**src/rtl/id_stage_fwd.sv**
```systemverilog
// rtl/id_stage_fwd.sv - LA32R decode stage with operand forwarding, load-use stall, branch resolve and ID/EXE register.
// Optional HAZARD_STAT_EN adds stall_cnt / flush_cnt statistics outputs.
module id_stage_fwd #(
    parameter int          NUM_FWD  = 3,
    parameter logic [31:0] RESET_PC = 32'h1c000000
) (
    input  logic                   clk,
    input  logic                   resetn,
    input  logic                   fs_to_ds_valid,
    input  logic [31:0]            fs_pc,
    input  logic [31:0]            fs_inst,
    output logic                   ds_allow_in,
    output logic [4:0]             rf_raddr1,
    output logic [4:0]             rf_raddr2,
    input  logic [31:0]            rf_rdata1,
    input  logic [31:0]            rf_rdata2,
    input  logic [NUM_FWD-1:0]     fwd_we,
    input  logic [NUM_FWD-1:0]     fwd_is_load,
    input  logic [5*NUM_FWD-1:0]   fwd_waddr,
    input  logic [32*NUM_FWD-1:0]  fwd_wdata,
    output logic                   br_taken,
    output logic [31:0]            br_target,
    input  logic                   es_allow_in,
    output logic                   es_valid,
    output logic [31:0]            es_pc,
    output logic [11:0]            es_alu_op,
    output logic [31:0]            es_alu_src1,
    output logic [31:0]            es_alu_src2,
    output logic                   es_mem_re,
    output logic [3:0]             es_mem_we,
    output logic [31:0]            es_st_data,
    output logic                   es_rf_we,
    output logic [4:0]             es_rf_waddr
`ifdef HAZARD_STAT_EN
    ,
    output logic [31:0]            stall_cnt,
    output logic [31:0]            flush_cnt
`endif
);

    logic        r_ds_valid;
    logic [31:0] r_ds_pc;
    logic [31:0] r_ds_inst;

    logic [4:0]  w_rd, w_rj, w_rk;
    assign w_rd = r_ds_inst[4:0];
    assign w_rj = r_ds_inst[9:5];
    assign w_rk = r_ds_inst[14:10];

    logic w_add, w_sub, w_slt, w_sltu, w_nor, w_and, w_or, w_xor;
    logic w_slli, w_srli, w_srai, w_addi, w_ld, w_st, w_lu12i;
    logic w_jirl, w_b, w_bl, w_beq, w_bne, w_blt, w_bge, w_bltu, w_bgeu;
    assign w_add   = r_ds_inst[31:15] == 17'h00020;
    assign w_sub   = r_ds_inst[31:15] == 17'h00022;
    assign w_slt   = r_ds_inst[31:15] == 17'h00024;
    assign w_sltu  = r_ds_inst[31:15] == 17'h00025;
    assign w_nor   = r_ds_inst[31:15] == 17'h00028;
    assign w_and   = r_ds_inst[31:15] == 17'h00029;
    assign w_or    = r_ds_inst[31:15] == 17'h0002a;
    assign w_xor   = r_ds_inst[31:15] == 17'h0002b;
    assign w_slli  = r_ds_inst[31:15] == 17'h00081;
    assign w_srli  = r_ds_inst[31:15] == 17'h00089;
    assign w_srai  = r_ds_inst[31:15] == 17'h00091;
    assign w_addi  = r_ds_inst[31:22] == 10'h00a;
    assign w_ld    = r_ds_inst[31:22] == 10'h0a2;
    assign w_st    = r_ds_inst[31:22] == 10'h0a6;
    assign w_lu12i = r_ds_inst[31:25] == 7'h0a;
    assign w_jirl  = r_ds_inst[31:26] == 6'h13;
    assign w_b     = r_ds_inst[31:26] == 6'h14;
    assign w_bl    = r_ds_inst[31:26] == 6'h15;
    assign w_beq   = r_ds_inst[31:26] == 6'h16;
    assign w_bne   = r_ds_inst[31:26] == 6'h17;
    assign w_blt   = r_ds_inst[31:26] == 6'h18;
    assign w_bge   = r_ds_inst[31:26] == 6'h19;
    assign w_bltu  = r_ds_inst[31:26] == 6'h1a;
    assign w_bgeu  = r_ds_inst[31:26] == 6'h1b;

    logic w_is_3r, w_is_shi, w_is_cbr, w_link, w_src1_used, w_src2_used;
    assign w_is_3r     = w_add | w_sub | w_slt | w_sltu | w_nor | w_and | w_or | w_xor;
    assign w_is_shi    = w_slli | w_srli | w_srai;
    assign w_is_cbr    = w_beq | w_bne | w_blt | w_bge | w_bltu | w_bgeu;
    assign w_link      = w_jirl | w_bl;
    assign w_src1_used = w_is_3r | w_is_shi | w_addi | w_ld | w_st | w_jirl | w_is_cbr;
    assign w_src2_used = w_is_3r | w_is_cbr | w_st;

    // Conditional branches and stores compare/store the rd register, so port 2 reads rd for them.
    assign rf_raddr1 = w_rj;
    assign rf_raddr2 = (w_is_cbr | w_st) ? w_rd : w_rk;

    logic [31:0] w_src1_fwd, w_src2_fwd;
    logic        w_src1_ld, w_src2_ld;
    always_comb begin
        w_src1_fwd = rf_rdata1;
        w_src2_fwd = rf_rdata2;
        w_src1_ld  = 1'b0;
        w_src2_ld  = 1'b0;
        // Walk oldest to youngest so the lowest-index hit is the last one written.
        for (int i = NUM_FWD - 1; i >= 0; i--) begin
            if (fwd_we[i] && (fwd_waddr[i*5 +: 5] != 5'd0) && (fwd_waddr[i*5 +: 5] == rf_raddr1)) begin
                w_src1_fwd = fwd_wdata[i*32 +: 32];
                w_src1_ld  = fwd_is_load[i];
            end
            if (fwd_we[i] && (fwd_waddr[i*5 +: 5] != 5'd0) && (fwd_waddr[i*5 +: 5] == rf_raddr2)) begin
                w_src2_fwd = fwd_wdata[i*32 +: 32];
                w_src2_ld  = fwd_is_load[i];
            end
        end
        if (rf_raddr1 == 5'd0) begin
            w_src1_fwd = 32'd0;
        end
        if (rf_raddr2 == 5'd0) begin
            w_src2_fwd = 32'd0;
        end
    end

    logic w_hazard, w_ds_ready_go, w_ds_to_es;
    assign w_hazard      = (w_src1_used & w_src1_ld) | (w_src2_used & w_src2_ld);
    assign w_ds_ready_go = ~w_hazard;
    assign ds_allow_in   = ~r_ds_valid | (w_ds_ready_go & es_allow_in);
    assign w_ds_to_es    = r_ds_valid & w_ds_ready_go & es_allow_in;

    logic        w_eq, w_lt_s, w_lt_u, w_take;
    logic [31:0] w_offs16, w_offs26;
    assign w_eq     = w_src1_fwd == w_src2_fwd;
    assign w_lt_s   = $signed(w_src1_fwd) < $signed(w_src2_fwd);
    assign w_lt_u   = w_src1_fwd < w_src2_fwd;
    assign w_take   = w_jirl | w_b | w_bl
                    | (w_beq & w_eq) | (w_bne & ~w_eq)
                    | (w_blt & w_lt_s) | (w_bge & ~w_lt_s)
                    | (w_bltu & w_lt_u) | (w_bgeu & ~w_lt_u);
    assign w_offs16 = {{14{r_ds_inst[25]}}, r_ds_inst[25:10], 2'b00};
    assign w_offs26 = {{4{r_ds_inst[9]}}, r_ds_inst[9:0], r_ds_inst[25:10], 2'b00};

    assign br_taken  = w_ds_to_es & w_take;
    assign br_target = w_jirl ? (w_src1_fwd + w_offs16)
                     : (w_b | w_bl) ? (r_ds_pc + w_offs26)
                     : (r_ds_pc + w_offs16);

    logic [11:0] w_alu_op;
    logic [31:0] w_alu_src1, w_alu_src2;
    logic [4:0]  w_dest;
    logic        w_rf_we;
    assign w_alu_op   = {w_lu12i, w_srai, w_srli, w_slli, w_xor, w_or, w_nor, w_and,
                         w_sltu, w_slt, w_sub, w_add | w_addi | w_ld | w_st | w_link};
    assign w_alu_src1 = w_link ? r_ds_pc : w_src1_fwd;
    assign w_alu_src2 = w_link ? 32'd4
                      : (w_addi | w_ld | w_st) ? {{20{r_ds_inst[21]}}, r_ds_inst[21:10]}
                      : w_is_shi ? {27'd0, r_ds_inst[14:10]}
                      : w_lu12i ? {r_ds_inst[24:5], 12'd0}
                      : w_src2_fwd;
    assign w_dest     = w_bl ? 5'd1 : w_rd;
    assign w_rf_we    = (w_is_3r | w_is_shi | w_addi | w_ld | w_link | w_lu12i) & (w_dest != 5'd0);

    always_ff @(posedge clk or negedge resetn) begin
        if (!resetn) begin
            r_ds_valid <= 1'b0;
            r_ds_pc    <= RESET_PC;
            r_ds_inst  <= 32'd0;
        end else if (br_taken) begin
            r_ds_valid <= 1'b0;
        end else if (ds_allow_in) begin
            r_ds_valid <= fs_to_ds_valid;
            if (fs_to_ds_valid) begin
                r_ds_pc   <= fs_pc;
                r_ds_inst <= fs_inst;
            end
        end
    end

    logic        r_es_valid, r_es_mem_re, r_es_rf_we;
    logic [31:0] r_es_pc, r_es_alu_src1, r_es_alu_src2, r_es_st_data;
    logic [11:0] r_es_alu_op;
    logic [3:0]  r_es_mem_we;
    logic [4:0]  r_es_rf_waddr;
    always_ff @(posedge clk or negedge resetn) begin
        if (!resetn) begin
            r_es_valid    <= 1'b0;
            r_es_pc       <= RESET_PC;
            r_es_alu_op   <= 12'd0;
            r_es_alu_src1 <= 32'd0;
            r_es_alu_src2 <= 32'd0;
            r_es_mem_re   <= 1'b0;
            r_es_mem_we   <= 4'd0;
            r_es_st_data  <= 32'd0;
            r_es_rf_we    <= 1'b0;
            r_es_rf_waddr <= 5'd0;
        end else if (es_allow_in) begin
            r_es_valid <= w_ds_to_es;
            if (w_ds_to_es) begin
                r_es_pc       <= r_ds_pc;
                r_es_alu_op   <= w_alu_op;
                r_es_alu_src1 <= w_alu_src1;
                r_es_alu_src2 <= w_alu_src2;
                r_es_mem_re   <= w_ld;
                r_es_mem_we   <= w_st ? 4'hf : 4'h0;
                r_es_st_data  <= w_src2_fwd;
                r_es_rf_we    <= w_rf_we;
                r_es_rf_waddr <= w_dest;
            end
        end
    end

    assign es_valid    = r_es_valid;
    assign es_pc       = r_es_pc;
    assign es_alu_op   = r_es_alu_op;
    assign es_alu_src1 = r_es_alu_src1;
    assign es_alu_src2 = r_es_alu_src2;
    assign es_mem_re   = r_es_mem_re;
    assign es_mem_we   = r_es_mem_we;
    assign es_st_data  = r_es_st_data;
    assign es_rf_we    = r_es_rf_we;
    assign es_rf_waddr = r_es_rf_waddr;

`ifdef HAZARD_STAT_EN
    logic [31:0] r_stall_cnt, r_flush_cnt;
    always_ff @(posedge clk or negedge resetn) begin
        if (!resetn) begin
            r_stall_cnt <= 32'd0;
            r_flush_cnt <= 32'd0;
        end else begin
            if (r_ds_valid && w_hazard) begin
                r_stall_cnt <= r_stall_cnt + 32'd1;
            end
            if (br_taken) begin
                r_flush_cnt <= r_flush_cnt + 32'd1;
            end
        end
    end
    assign stall_cnt = r_stall_cnt;
    assign flush_cnt = r_flush_cnt;
`endif

endmodule
```
**config.mk**
```make
export PLATFORM = ihp-sg13g2
export DESIGN_NAME = id_stage_fwd
export DESIGN_NICKNAME = d
export VERILOG_FILES = /design/src/rtl/id_stage_fwd.sv
export SDC_FILE = /design/constraint.sdc
export NUM_CORES = 1
export LEC_CHECK = 0
export BUFFER_PORTS_ARGS = -buffer_cell sg13g2_buf_2
export CORE_MARGIN = 22
export CORE_UTILIZATION = 57
export DETAILED_ROUTE_END_ITERATION = 12
export GPL_TIMING_DRIVEN = 0
export PLACE_DENSITY = 0.87
export SLEW_MARGIN = 10
export SYNTH_ARGS = -nofsm -noshare
export SYNTH_HDL_FRONTEND = slang
export SYNTH_SLANG_ARGS = --single-unit
```
**constraint.sdc**
```tcl
create_clock -name clk -period 5 [get_ports clk]
set_input_delay 1 -clock clk [delete_from_list [all_inputs] [get_ports clk]]
set_output_delay 1 -clock clk [all_outputs]
set_load 0.02 [all_outputs]
```
* After elaboration in Yosys (flattened, before gate mapping)
Index checks and enable logic that the tools add are counted.
** Cells by class
- Add/subtract/negate cells :: 3
- Order comparisons :: 2
- Equality and inequality tests :: 31
- Muxes and demuxes :: 26
- Bitwise operators :: 62
- Reductions and logical operators :: 18
** Operators with widths (number)
- $mux 32 :: 15
- $eq 17x6->1 const B :: 8
- $add 32x32->32 :: 3
- $lt 32x32->1 :: 2
- $eq 6x5->1 const B :: 9
- $eq 17x8->1 const B :: 3
- $or 1x1->1 :: 43
- $eq 32x32->1 :: 1
- $eq 5x5->1 :: 6
- $eq 10x8->1 const B :: 2
- $reduce_bool 5->1 :: 4
- $and 1x1->1 :: 13
- $eq 10x4->1 const B :: 1
- $logic_not 5->1 :: 2
- $mux 5 :: 2
- $logic_and 1x1->1 :: 9
- $mux 1 :: 8
- $eq 7x4->1 const B :: 1
- $not 1->1 :: 6
- $mux 4 :: 1
- $reduce_and 3->1 :: 1
- $reduce_and 2->1 :: 1
- $reduce_bool 2->1 :: 1
** Word-level totals
- Register bits after elaboration :: 217
- Input port bits :: 249

* Depth between registers and ports, before layout
Gate-level depths: netlist of run 1.
- Depth after elaboration :: 25
- Gate-level depth with buffers :: 28

* Worst setup path after synthesis of run 1
Ideal clock, no wire load.
- Kind :: input-to-output
- From :: input port fwd_waddr[14]
- To :: output port br_target[23]
- Arrival :: 3718 ps
- Data required time :: 4000 ps
- Slack :: 282 ps
- Stages on the path :: 25
- Buffers on the path :: 7
- Cells stage by stage :: buf_1 nor4_1 a221oi_1 buf_1 buf_1 buf_1 a22oi_1 a221oi_1 o21ai_1 buf_1 or2_1 nand4_1 nand4_1 a22oi_1 nor2_1 a21oi_1 or4_1 a21o_1 buf_2 nand2b_1 buf_1 or2_1 o21ai_1 xnor2_1 o21ai_1
** On the way
- Word-level cells in the longest chain between the ends :: 9
- Elaborated cells on any way between the ends :: 10
** Ends and longest elaborated chain
- from (decl) :: RTL line 19 : input logic [5*NUM_FWD-1:0] fwd_waddr,
- $reduce_bool 5->1 :: RTL line 99 : if (fwd_we[i] && (fwd_waddr[i*5 +: 5] != 5'd0) && (fwd_waddr[i*5 +: 5] == rf_raddr1)) begin
- $logic_and 1x1->1 :: RTL line 99
- $logic_and 1x1->1 * :: RTL line 99
- $mux 32 * (3 in a row) :: RTL line 99
- $mux 32 * :: RTL line 108 : if (rf_raddr1 == 5'd0) begin
- $add 32x32->32 * :: RTL line 135 : assign br_target = w_jirl ? (w_src1_fwd + w_offs16)
- $mux 32 * :: RTL line 135
- to (decl) :: RTL line 22 : output logic [31:0] br_target,
Every way passes the cells marked *; elsewhere a longest branch is shown, timed or not.

* Worst setup path after layout of run 1
- From :: input port fwd_waddr[4]
- To :: output port br_target[30]
** On the way
- Word-level cells in the longest chain between the ends :: 7
- Elaborated cells on any way between the ends :: 8
** Ends and longest elaborated chain (RTL line)
- $reduce_bool 5->1 :: 99
- $logic_and 1x1->1 :: 99
- $logic_and 1x1->1 * :: 99
- $mux 32 * :: 99
- $mux 32 * :: 108
- $add 32x32->32 * :: 135
- $mux 32 * :: 135
Marks and branches as above.

==> impl_metrics.toml, run 1 <==
[drt]
vias_per_cell = 7.59
wl_um = 136000
ant_nets = 0
routedWlPerCell_um = 41.2
via_count = 25000
dr.pass1.iters = 6
drc = 0
drt_iter0_drc = 3596

[sta]
final-setup-viol-count = 21
report.final.slew_viol_count = 0
max_freq_mhz = 181
worstMarginPinSlew_ns = 0.832
clock_skew_ns = 0.0219
rsz0062_at_grt = "true"
fanout_violations = 0
layout_setup_ws_ns = -0.524
finalCritPeriodShare = 1.10
max-slew-margin-rel = 0.668
period_minus_slack_ns = 5.52
hold_viol_final = 0

[clocking]
cts-root-buf = "buf_8"
clk_pin_slew_worst_paths_ns = 0.03
cts_tree = "built"
clock_latency_ns = 0.32
clockBufferDepth = 3
cts_buffers = 32
clock-sinks = 214
htree_levels = 2

[setup_path]
cpMostUsedCell = "buf_2"
setup.worst_path.class = "in -> out"
worst_path_max_delay_cell = "and4_2"
rrSetupSlack_ns = 0.14
r2r_end = "r_ds_pc[17]"
worstRegToRegCells = 33
worstPathMaxFanout = 8
rr_startpoint = "r_ds_inst[28]"
crit_required_ns = 4.00
crit_arrival_ns = 4.52
worst_setup_path_end_kind = "output port"
cp-start-kind = "input pin"
crit_end = "br_target[30]"
startpoint = "fwd_waddr[4]"
worst_path_largest_cell_delay_ns = 0.26

[finish]
drive_above_1_share = 0.241
areaGrowthSynthToFinish_pct = 32.4
layout.nets = 3540
layout_commonest_cell = "buf_2"
final_util = 0.768
antenna_cells = 0
final_area_um2 = 42800
final_cell_mix = "buf_2, buf_1, o21ai_1, nand2_1, dfrbpq_1"

[synth]
synth_area_um2 = 32300
synth-main-ff-cell = "dfrbpq_1"
syn_nets = 2643
ys_warn_count = 1
synth_cells = 2394
synthDistinctLibCells = 36
synth_seq_cells = 214
yosysSeqAreaShare = 0.324
avgSynthCellArea_um2 = 13.5

[floorplanning]
io_pins = 445
die_w_um = 282
row_count = 62
start_util = 0.580
chipHeight_um = 282
die-area_um2 = 79600
core-area_um2 = 55700
taps = 0

[global_routing]
grt_max_degree = 9
grt_pass1_wl_um = 184000
overflow = 0
antenna_found_initial = 0
track_usage = 0.205
grt_pass1_vias = 22200

[worst_hold_path]
min_path_type = "reg -> reg"

[power_and_ir_drop]
power.internal_mw = 5.69
vdd_drop_max_v = 0.00677
p_comb_frac = 0.502
p_clk_frac = 0.155
p_leak_nw = 1190
power_density_nw_per_um2 = 214
p_switching_mw = 3.45
seq_power_share = 0.343
switching_share = 0.377

[placement]
numPortBuffers = 439
routabilityCongestion = 0.643
post-dp-hpwl_um = 103000
placed_cell_area_um2 = 37700

[outcome]
violations = "setup timing"
status = "finished, violations left"

[flow_run]
cap_violations = 0
-- area by class of cell --
cell class	instances	area (µm²)
multi-input cells	1761	18800
flip-flops and latches	214	10500
clock inverters	1	7.26
clock buffers	33	1390
plain buffers	307	3170
inverters	99	548
fillers	2250	12900
repair buffers	876	8340
-- repair_timing --
| item | CTS | global route |
|---|---|---|
| gates cloned | 0 | 0 |
| setup buffers | 176 | 89 |
| hold buffers | 0 | 0 |
| pin swaps | 108 | 111 |
| endpoints found under the hold margin | 0 | 0 |
| gates resized for setup | 241 | 121 |
| endpoints found under the setup margin | 82 | 70 |
-- synth_stat cells (10+ instances only) --
cell	count	area share
or2_1	29	0.0081
nor2_1	158	0.035
nand2_1	252	0.057
mux2_1	144	0.081
nand2b_1	27	0.0076
or4_1	11	0.0049
xor2_1	28	0.013
nor4_1	38	0.013
buf_2	52	0.015
nor2b_1	17	0.0048
nand4_1	55	0.019
nor3_1	75	0.021
and2_1	55	0.015
o21ai_1	258	0.072
buf_1	246	0.055
a21oi_1	177	0.050
or3_1	10	0.0039
and3_1	56	0.022
dfrbpq_1	214	0.32
inv_1	99	0.017
xnor2_1	78	0.035
a21o_1	58	0.023
nand3_1	83	0.023
a221oi_1	80	0.036
a22oi_1	44	0.015
-- metrics by stage --
stage	worst slack, ns	TNS, ns	hold slack (ns)	instances	total power [mW]
after floorplan	0.282	0	0.320	2394	5.47
after global placement	-0.546	-6.73	0.272	2833	6.79
after detailed placement	-1.18	-64.68	0.276	3029	7.02
after CTS	-0.155	-1.81	0.284	3231	8.75
after global routing	-0.607	-10.43	0.297	3291	9.43
final	-0.524	-8.24	0.283	3291	9.14
-- flip-flops by register name, indices dropped and copies added (netlist names) --
register / cells
r_ds_valid: 1
es_mem_re: 1
es_rf_waddr: 5
es_alu_op: 12
es_valid: 1
r_ds_inst: 32
es_alu_src2: 32
es_pc: 32
es_rf_we: 1
r_ds_pc: 32
es_mem_we: 1
es_st_data: 32
es_alu_src1: 32
-- layer usage --
metal,track usage,vias to the layer above,wire length (µm)
Metal1,-,10300,-
Metal2,0.455,11100,50500
Metal3,0.303,3078,53100
Metal4,0.0813,494,27900
Metal5,0.00539,-,4060
-- worst min-delay path by stage --
stage	endpoint	start	slack [ns]	cells after the start
after CTS	es_alu_src2[23]	es_alu_src2[23]	0.28	2
after floorplan	r_ds_pc[0]	r_ds_pc[0]	0.32	1
after global placement	es_alu_src1[8]	es_alu_src1[8]	0.27	2
final	es_alu_src1[5]	es_alu_src1[5]	0.28	2
after detailed placement	es_alu_src1[26]	es_alu_src1[26]	0.28	2
after global routing	es_alu_src2[25]	es_alu_src2[25]	0.30	2
-- critical path, delay by kind of cell --
family | cells | cell delay [ns]
buffers and inverters | 11 | 1.23
xor gates and xnor gates | 2 | 0.22
and+or+nand+nor | 7 | 1.09
AOI/OAI and AO/OA | 8 | 0.80
muxes | 1 | 0.17
-- power groups by stage --
stage | combinational (mW) | sequential, mW | clock [mW]
3_3_place_gp | 3.66 | 3.14 | 0
2_1_floorplan | 2.18 | 3.29 | 0
4_1_cts | 4.23 | 3.13 | 1.40
3_5_place_dp | 3.88 | 3.14 | 0
5_1_grt | 4.80 | 3.16 | 1.46
6_report | 4.59 | 3.14 | 1.42
-- logic make-up (layout without fill, tap and decap cells) --
group,Yosys count,in the layout,share of synthesized area
muxes,144,144,0.0809
and+or+nand+nor,892,892,0.246
AOI/OAI and AO/OA,619,619,0.197
xor gates and xnor gates,106,106,0.0476
DFF,214,214,0.324
buffers and inverters,419,1316,0.104
Power figures use the tool's default switching activity.
==> inputs of run 2 (changes only) <==
--- a/config.mk
+++ b/config.mk
@@ -5,12 +5,13 @@
 export SDC_FILE = /design/constraint.sdc
 export NUM_CORES = 1
 export LEC_CHECK = 0
-export BUFFER_PORTS_ARGS = -buffer_cell sg13g2_buf_2
 export CORE_MARGIN = 22
-export CORE_UTILIZATION = 57
+export CORE_UTILIZATION = 70
+export CTS_BUF_LIST = sg13g2_buf_4
 export DETAILED_ROUTE_END_ITERATION = 12
+export DONT_BUFFER_PORTS = 1
 export GPL_TIMING_DRIVEN = 0
-export PLACE_DENSITY = 0.87
+export PLACE_DENSITY = 0.93
 export SLEW_MARGIN = 10
 export SYNTH_ARGS = -nofsm -noshare
 export SYNTH_HDL_FRONTEND = slang
==> constraint.sdc (replaced) <==
create_clock -name clk -period 6.82 [get_ports clk]
set_input_delay 1.364 -clock clk [delete_from_list [all_inputs] [get_ports clk]]
set_output_delay 1.364 -clock clk [all_outputs]
set_load 0.02 [all_outputs]
==> run 2 against run 1 <==
Against the previous run: the run now ends clean; largest power group is now sequential cells; critical path type unchanged; sequential power decreased by 21%; critical path depth decreased by 2; sequential share of layout area increased by 6.0 points; clock skew increased by 0.020 ns.
==> impl_metrics.toml, run 2 (synthesis gave the netlist of run 1 again) <==
[drt]
wl_metal2_um = 43600
dr_wl_metal4_um = 19000
dr.pass1.iters = 8
vias_per_cell = 8.08
wl_um = 113000
drc = 0
drt_iter0_drc = 3184
dr.max_layer_used = "Metal5"
routedWlPerCell_um = 43.2
ant_nets = 0
metal3_length_um = 47300
via_count = 21200

[floorplanning]
die-area_um2 = 67000
start_util = 0.711
chipHeight_um = 259
core-area_um2 = 45400
row_count = 56
taps = 0
io_pins = 445
die_w_um = 259

[finish]
antenna_cells = 0
regArea_um2 = 10500
final_cell_mix = "buf_1, o21ai_1, nand2_1, dfrbpq_1, a21oi_1"
layout_commonest_cell = "buf_1"
final_area_um2 = 34400
layout.nets = 2854
layout.cells.non_filler = 2627
n_fill_cell = 2023
multi_input_area_um2 = 18500
areaGrowthSynthToFinish_pct = 6.40
drive_above_1_share = 0.0590

[power_and_ir_drop]
power_density_nw_per_um2 = 158
vdd_drop_max_v = 0.00340
p_leak_nw = 896

[global_routing]
grt_pass1_wl_um = 160000
grt_pass1_vias = 19200
antenna_found_initial = 0
grt_max_degree = 215
overflow = 0
track_usage = 0.216

[sta]
period_minus_slack_ns = 6.65
fanout_violations = 0
worstMarginPinSlew_ns = 0.721
report.final.slew_viol_count = 0
layout_setup_ws_ns = 0.170
whs_ns = 0.361
max_freq_mhz = 150
rsz0062_at_grt = "false"
max-slew-margin-rel = 0.712
finalCritPeriodShare = 0.975
final-setup-viol-count = 0
hold_viol_final = 0
tns_ns = 0
clock_skew_ns = 0.0424

[flow_run]
cap_violations = 0

[setup_path]
cp-start-kind = "input pin"
worst_setup_path_end_kind = "output port"
worstPathMaxFanout = 8
crit_required_ns = 5.46
cpMostUsedCell = "buf_1"
worst_path_max_delay_cell = "o21ai_1"
crit_arrival_ns = 5.29
worst_path_largest_cell_delay_ns = 0.31
setup.worst_path.class = "in -> out"

[placement]
dp_cells = 2554
numPortBuffers = 0
dp_slack_ns = 0.116
routabilityCongestion = 0.681
placed_cell_area_um2 = 33500
post-dp-hpwl_um = 94800

[clocking]
clock_latency_ns = 0.41
cts_buffers = 45
clockBufferDepth = 3
clock-sinks = 214
htree_levels = 3
clk_pin_slew_worst_paths_ns = 0.05
cts-root-buf = "buf_4"
cts_tree = "built"

[outcome]
status = "complete, no violations"

[worst_hold_path]
min_path_type = "reg -> reg"
run 2: what timing repair did:
| action | 4_1_cts | 5_1_grt |
|---|---|---|
| resized for setup | 0 | 9 |
| setup buffers | 0 | 4 |
| hold buffers | 0 | 0 |
| setup endpoints to repair | 0 | 7 |
run 2: cell type report:
type,count,area share
Sequential cell,214,0.305
Multi-Input combinational cell,1761,0.537
Clock inverter,20,0.00375
Inverter,99,0.0157
Clock buffer,49,0.0207
Timing Repair Buffer,164,0.0350
Buffer,320,0.0824
run 2: critical path: cells and delay by family:
| family | cells | cell delay [ns] |
|---|---|---|
| buffers and inverters | 10 | 1.67 |
| XOR/XNOR | 2 | 0.21 |
| AO/OA/AOI/OAI | 7 | 0.87 |
| AND/OR/NAND/NOR | 8 | 1.14 |
run 2: metrics by stage:
stage / power, mW / util
floorplan: 4.01 / -
finish: 5.44 / 0.757
detailed placement: 4.76 / 0.737
global route: 5.64 / 0.757
CTS: 5.35 / 0.755
global placement: 4.57 / 0.711
run 2: power breakdown:
| group | switching [mW] | internal, mW |
|---|---|---|
| Combinational | 1.51 | 0.835 |
| Clock | 0.325 | 0.276 |
| Sequential | 0.327 | 2.16 |
run 2: final timing paths:
path / start / endpoint / slack (ns) / cells after the start
max in group asynchronous: resetn / es_pc[20] / 5.40 / 0
worst max-delay path: fwd_waddr[4] / br_target[23] / 0.17 / 27
worst min-delay path: es_alu_src1[6] / es_alu_src1[6] / 0.36 / 2
min in group asynchronous: resetn / r_ds_inst[9] / 1.18 / 0
worst min register to register: es_alu_src1[6] / es_alu_src1[6] / 0.36 / 2
worst max register to register: r_ds_inst[28] / r_ds_inst[12] / 0.73 / 31
run 2: routing by layer:
metal   GRT usage  vias up
Metal2      0.482     9443
Metal4     0.0626      347
Metal5     0.0133        -
Metal1          -     8931
Metal3      0.328     2515
